File: config.mk
export PLATFORM = asap7
export DESIGN_NAME = mod3_job_scheduler
export DESIGN_NICKNAME = d
export VERILOG_FILES = /design/src/rtl/mod3_job_scheduler.sv
export SDC_FILE = /design/constraint.sdc
export NUM_CORES = 1
export LEC_CHECK = 0
export ABC_CLOCK_PERIOD_IN_PS = 360
export BUFFER_PORTS_ARGS = -buffer_cell BUFx4_ASAP7_75t_R
export CAP_MARGIN = 0
export CORE_MARGIN = 1
export CORE_UTILIZATION = 44
export CORNER = WC
export CTS_CLUSTER_SIZE = 16
export DETAILED_ROUTE_END_ITERATION = 12
export GPL_TIMING_DRIVEN = 1
export HOLD_SLACK_MARGIN = 15.0
export PLACE_DENSITY = 0.9
export SKIP_CTS_REPAIR_TIMING = 1
export SYNTH_ARGS = -nofsm -noshare
export SYNTH_HDL_FRONTEND = slang
export SYNTH_SLANG_ARGS = --single-unit
export TNS_END_PERCENT = 10
File: constraint.sdc
# times in ps, capacitances in fF
create_clock -name clk -period 360 [get_ports clk]
set_input_delay 0 -clock clk [delete_from_list [all_inputs] [get_ports clk]]
set_output_delay 0 -clock clk [all_outputs]
set_load 2 [all_outputs]
File: src/rtl/mod3_job_scheduler.sv
// Round-robin scheduler sharing one serial 64-bit mod-3 unit between NUM_REQ requesters.
// One job in flight at a time: grant, launch, run (with timeout), then hold the tagged response.
module mod3_job_scheduler #(
  parameter int unsigned NUM_REQ = 4,
  parameter int unsigned ID_W    = 2,
  parameter int unsigned TIMEOUT = 100
) (
  input  logic                    clk,
  input  logic                    rst_n,
  input  logic [NUM_REQ-1:0]      req_valid,
  input  logic [64*NUM_REQ-1:0]   req_data,
  output logic [NUM_REQ-1:0]      req_ready,
  output logic                    rsp_valid,
  input  logic                    rsp_ready,
  output logic [ID_W-1:0]         rsp_id,
  output logic [1:0]              rsp_rem,
  output logic                    rsp_err,
  output logic                    busy,
  output logic [63:0]             mod_x,
  output logic                    mod_e,
  input  logic [1:0]              mod_s,
  input  logic                    mod_f
);

  localparam int unsigned CNT_W = $clog2(TIMEOUT + 1);

  typedef enum logic [1:0] {
    IDLE,
    LAUNCH,
    RUN,
    RESP
  } state_t;

  state_t            state_q, state_d;
  logic [ID_W-1:0]   rr_ptr_q, rr_ptr_d;
  logic [ID_W-1:0]   id_q, id_d;
  logic [63:0]       x_q, x_d;
  logic [CNT_W-1:0]  cnt_q, cnt_d;
  logic [1:0]        rem_q, rem_d;
  logic              err_q, err_d;

  logic              win_found;
  logic [ID_W-1:0]   win_idx;

  // Rotating priority search starting at rr_ptr_q.
  always_comb begin
    int unsigned idx;
    logic [ID_W-1:0] cand;
    win_found = 1'b0;
    win_idx   = '0;
    idx       = 0;
    cand      = '0;
    for (int unsigned i = 0; i < NUM_REQ; i++) begin
      idx = 32'(rr_ptr_q) + i;
      if (idx >= NUM_REQ) begin
        idx = idx - NUM_REQ;
      end
      cand = ID_W'(idx);
      if (!win_found && req_valid[cand]) begin
        win_found = 1'b1;
        win_idx   = cand;
      end
    end
  end

  always_comb begin
    req_ready = '0;
    if (rst_n && state_q == IDLE && win_found) begin
      req_ready[win_idx] = 1'b1;
    end
  end

  always_comb begin
    state_d  = state_q;
    rr_ptr_d = rr_ptr_q;
    id_d     = id_q;
    x_d      = x_q;
    cnt_d    = cnt_q;
    rem_d    = rem_q;
    err_d    = err_q;
    case (state_q)
      IDLE: begin
        if (win_found) begin
          x_d     = req_data[{win_idx, 6'd0} +: 64];
          id_d    = win_idx;
          state_d = LAUNCH;
        end
      end
      LAUNCH: begin
        cnt_d   = '0;
        state_d = RUN;
      end
      RUN: begin
        cnt_d = cnt_q + 1'b1;
        // cnt_q == 0 marks the first RUN cycle, where a stale mod_f is not trusted.
        if (cnt_q != '0 && mod_f) begin
          rem_d   = mod_s;
          err_d   = 1'b0;
          state_d = RESP;
        end else if (cnt_q == CNT_W'(TIMEOUT - 1)) begin
          rem_d   = '0;
          err_d   = 1'b1;
          state_d = RESP;
        end
      end
      RESP: begin
        if (rsp_ready) begin
          rr_ptr_d = (id_q == ID_W'(NUM_REQ - 1)) ? '0 : id_q + 1'b1;
          state_d  = IDLE;
        end
      end
      default: state_d = IDLE;
    endcase
  end

  always_ff @(posedge clk) begin
    if (!rst_n) begin
      state_q  <= IDLE;
      rr_ptr_q <= '0;
      id_q     <= '0;
      x_q      <= '0;
      cnt_q    <= '0;
      rem_q    <= '0;
      err_q    <= 1'b0;
    end else begin
      state_q  <= state_d;
      rr_ptr_q <= rr_ptr_d;
      id_q     <= id_d;
      x_q      <= x_d;
      cnt_q    <= cnt_d;
      rem_q    <= rem_d;
      err_q    <= err_d;
    end
  end

  assign mod_x     = x_q;
  assign mod_e     = (state_q == RUN);
  assign rsp_valid = (state_q == RESP);
  assign rsp_id    = id_q;
  assign rsp_rem   = rem_q;
  assign rsp_err   = err_q;
  assign busy      = (state_q != IDLE);

endmodule
==> impl_metrics.yaml <==
route:
  vias: 10677
  dr_wl_m4_um: 570
  ant_nets: 0
  avgRoutedWirePerCell_um: 2.58
  first_pass_iters: 4
  wirelength_um: 3650
  post-route-drc-count: 0
  drt-vias-per-instance: 7.55
  drt_iter0_drc: 381
  routed-wl-m3_um: 1770
  wl_m2_um: 1010
clock_tree:
  insertion_delay_ps: 94
  cts_tree: "done"
  cts_root_buf: "BUFx4"
  cts_max_path_buffers: 2
  h-tree-depth: 3
  clock_sinks: 80
  clkSlewWorstSetupHoldPaths_ps: 40
  cts_buffers: 9
sta:
  finalCritPeriodShare_pct: 123
  fin_skew_ps: 5.93
  max_freq_mhz: 2260
  drv_slew: 0
  holdWs_ps: -9.83
  final.setup.worst_slack_ps: -83.5
  max_slew_margin_pct: 56.9
  hold_violations: 13
  worstMarginPinSlew_ps: 138
  final-setup-viol-count: 71
  period_minus_slack_ps: 443
  rsz0062_at_grt: "yes"
place:
  io_buffers: 341
  dpl.hpwl_um: 2260
  gp_congestion: 0.586
  placed_cell_area_sq_um: 124
min_path:
  hold_end: "mod_x[63]"
  hp-start: "req_data[191]"
  min_path_type: "in2reg"
  hold_depth: 3
logic_synthesis:
  synth_area_leaders: "DFFHQNx1 (26%), OA21x2 (23%), OA211x2 (18%)"
  ys_ff_latch: 80
  yosysTopAreaCell: "DFFHQNx1"
  synthDistinctLibCells: 27
  yosysWarnings: 1
  yosys_most_used_dff: "DFFHQNx1"
  seq_area_frac_synth_pct: 26.3
  syn_nets: 1003
  syn_area_sq_um: 88.6
  post-synth-top-count-cell: "OA21x2"
  avgSynthCellArea_sq_um: 0.120
  synthArstFlopShare_pct: 0
  synth_top_area_share_pct: 26.3
  syn-instance-count: 737
  synth_commonest_cells: "OA21x2 (203), OA211x2 (140), INVx1 (88)"
global_routing:
  gr-total-overflow: 0
  grt_max_degree: 39
  grt_pass1_wl_um: 4460
  track_usage_pct: 13.3
  grt_pass1_vias: 8522
power_and_ir_drop:
  netSwitchingFraction_pct: 30.1
  power_density_nw_per_um2: 5960
  finalPower_w: 0.000873
  p_int_w: 0.000608
  p_seq_share_pct: 30.5
  p_sw_w: 0.000263
  power_leakage_nw: 2080
  combPwrFrac_pct: 51.7
  clockPowerShare_pct: 17.9
  peakVddDrop_v: 0.00250
setup_path:
  cp.arrival_ps: 535
  cp.required_ps: 452
  cp_slowest_cell: "DFFHQNx1"
  critPathMaxStageDelay_ps: 104
  critPathKind: "reg2reg"
  endpoint_kind: "flip-flop"
  worst-path-buf-inv: 3
  ff2ff_path_depth: 7
  rr_startpoint: "rr_ptr_q[0]"
  start_kind: "flip-flop"
  timing.critical_path.fanout_max: 38
  critical_path.top_delay_family: "compound AO/OA/AOI/OAI gates"
  crit_chain: "BUFx3 > AO21x1 > OA211x2 > BUFx2 > BUFx12f > AO221x1 > OA21x2"
  worst-r2r-setup-slack_ps: -83
  timing.rr.end: "mod_x[36]"
die:
  die_h_um: 16.2
  initial_utilization_pct: 44.6
  dieArea_sq_um: 262
  boundaryPins: 342
  core_area_sq_um: 199
  rows: 52
  fp.dieW_um: 16.2
layout:
  diodes: 0
  nets: 1571
  syn_to_final_growth_pct: 65.1
  postLayoutCellArea_sq_um: 146
  drive_gt1_share_pct: 78.2
outcome:
  status: "complete, but fails checks"
  violations: "hold timing, setup timing"
flow_run:
  cap_violations: 0
-- area by class of cell --
type | count | area (sq um)
inverter | 89 | 3.91
clock buffer | 14 | 1.87
clock inverter | 2 | 0.190
sequential | 80 | 23.3
timing repair buffer | 649 | 60.6
tap | 104 | 3.03
multi-input combinational | 476 | 53.4
fill | 825 | 52.3
-- flip-flops by register name (all words and copies together), names as in the netlist --
| signal | cells |
|---|---|
| rsp_rem | 2 |
| cnt_q | 7 |
| state_q | 2 |
| rsp_err | 1 |
| rr_ptr_q | 2 |
| rsp_id | 2 |
| mod_x | 64 |
-- how the worst max path moves through the flow --
| stage | cells after the start | endpoint | startpoint | slack, ps |
|---|---|---|---|---|
| CTS | 6 | req_ready[2] | rr_ptr_q[0] | -106 |
| floorplan | 7 | mod_x[0] | rr_ptr_q[1] | -44 |
| finish | 7 | mod_x[36] | rr_ptr_q[0] | -83 |
| global placement | 7 | mod_x[11] | rr_ptr_q[1] | -35 |
| global route | 7 | mod_x[35] | rr_ptr_q[0] | -93 |
| detailed placement | 7 | mod_x[30] | rr_ptr_q[1] | -40 |
-- power groups by stage --
stage | combinational (W) | sequential [W] | clock, W
finish | 0.000451 | 0.000266 | 0.000156
global route | 0.000464 | 0.000267 | 0.000162
CTS | 0.000399 | 0.000266 | 0.000156
detailed placement | 0.000397 | 0.000274 | 0
global placement | 0.000395 | 0.000274 | 0
floorplan | 0.000259 | 0.000273 | 0
-- tightest hold or removal path: stages --
cell and delay (ps):
BUFx4 34, AO221x1 39, OA21x2 36
-- stage by stage --
step	hold WS (ps)	instances	worst slack, ps	TNS, ps	utilization [%]
2_1_floorplan	19.9	737	-43.5	-2758	-
3_3_place_gp	58.8	1146	-34.7	-2105	62.6
3_5_place_dp	59.9	1146	-39.5	-2301	62.6
4_1_cts	-48.2	1162	-106	-3035	63.6
5_1_grt	-16.1	1414	-92.6	-5141	73.7
6_report	-9.83	1414	-83.5	-4582	73.7
-- metal layers --
metal	track usage, %	up-vias
M1	-	3908
M2	27.7	5370
M3	25.2	1119
M4	5.78	276
M5	6.86	4
M6	0	0
M7	0	-
-- layout by cell type (no fill, tap or decap), types with 2 or more instances in the layout --
master    Yosys  final
AND4x1        2      2
BUFx2        59    263
AND3x1       14     14
OR4x1         3      3
BUFx12f       0      7
BUFx4         0    347
AOI211x1      3      3
NAND2x1       8      7
OR3x1         2      2
NOR2x1        4      3
OAI21x1       3      3
BUFx4f        4      4
AO21x1       12     12
AO221x1      65     64
OR2x2         2      2
BUFx3        15     16
AO22x1        2      2
DFFHQNx1     80     80
OA211x2     140    140
OA21x2      203    203
BUFx6f       14     24
AND2x2        7      7
INVx1        88     88
-- cells by family after synthesis --
family / Yosys count / synth area share, %
compound gates: 430 / 55.2
buf+inv: 181 / 13.6
flops: 80 / 26.3
simple gates: 44 / 4.54
xor+xnor: 2 / 0.362
Note: power is estimated with default switching activity, not from simulation.
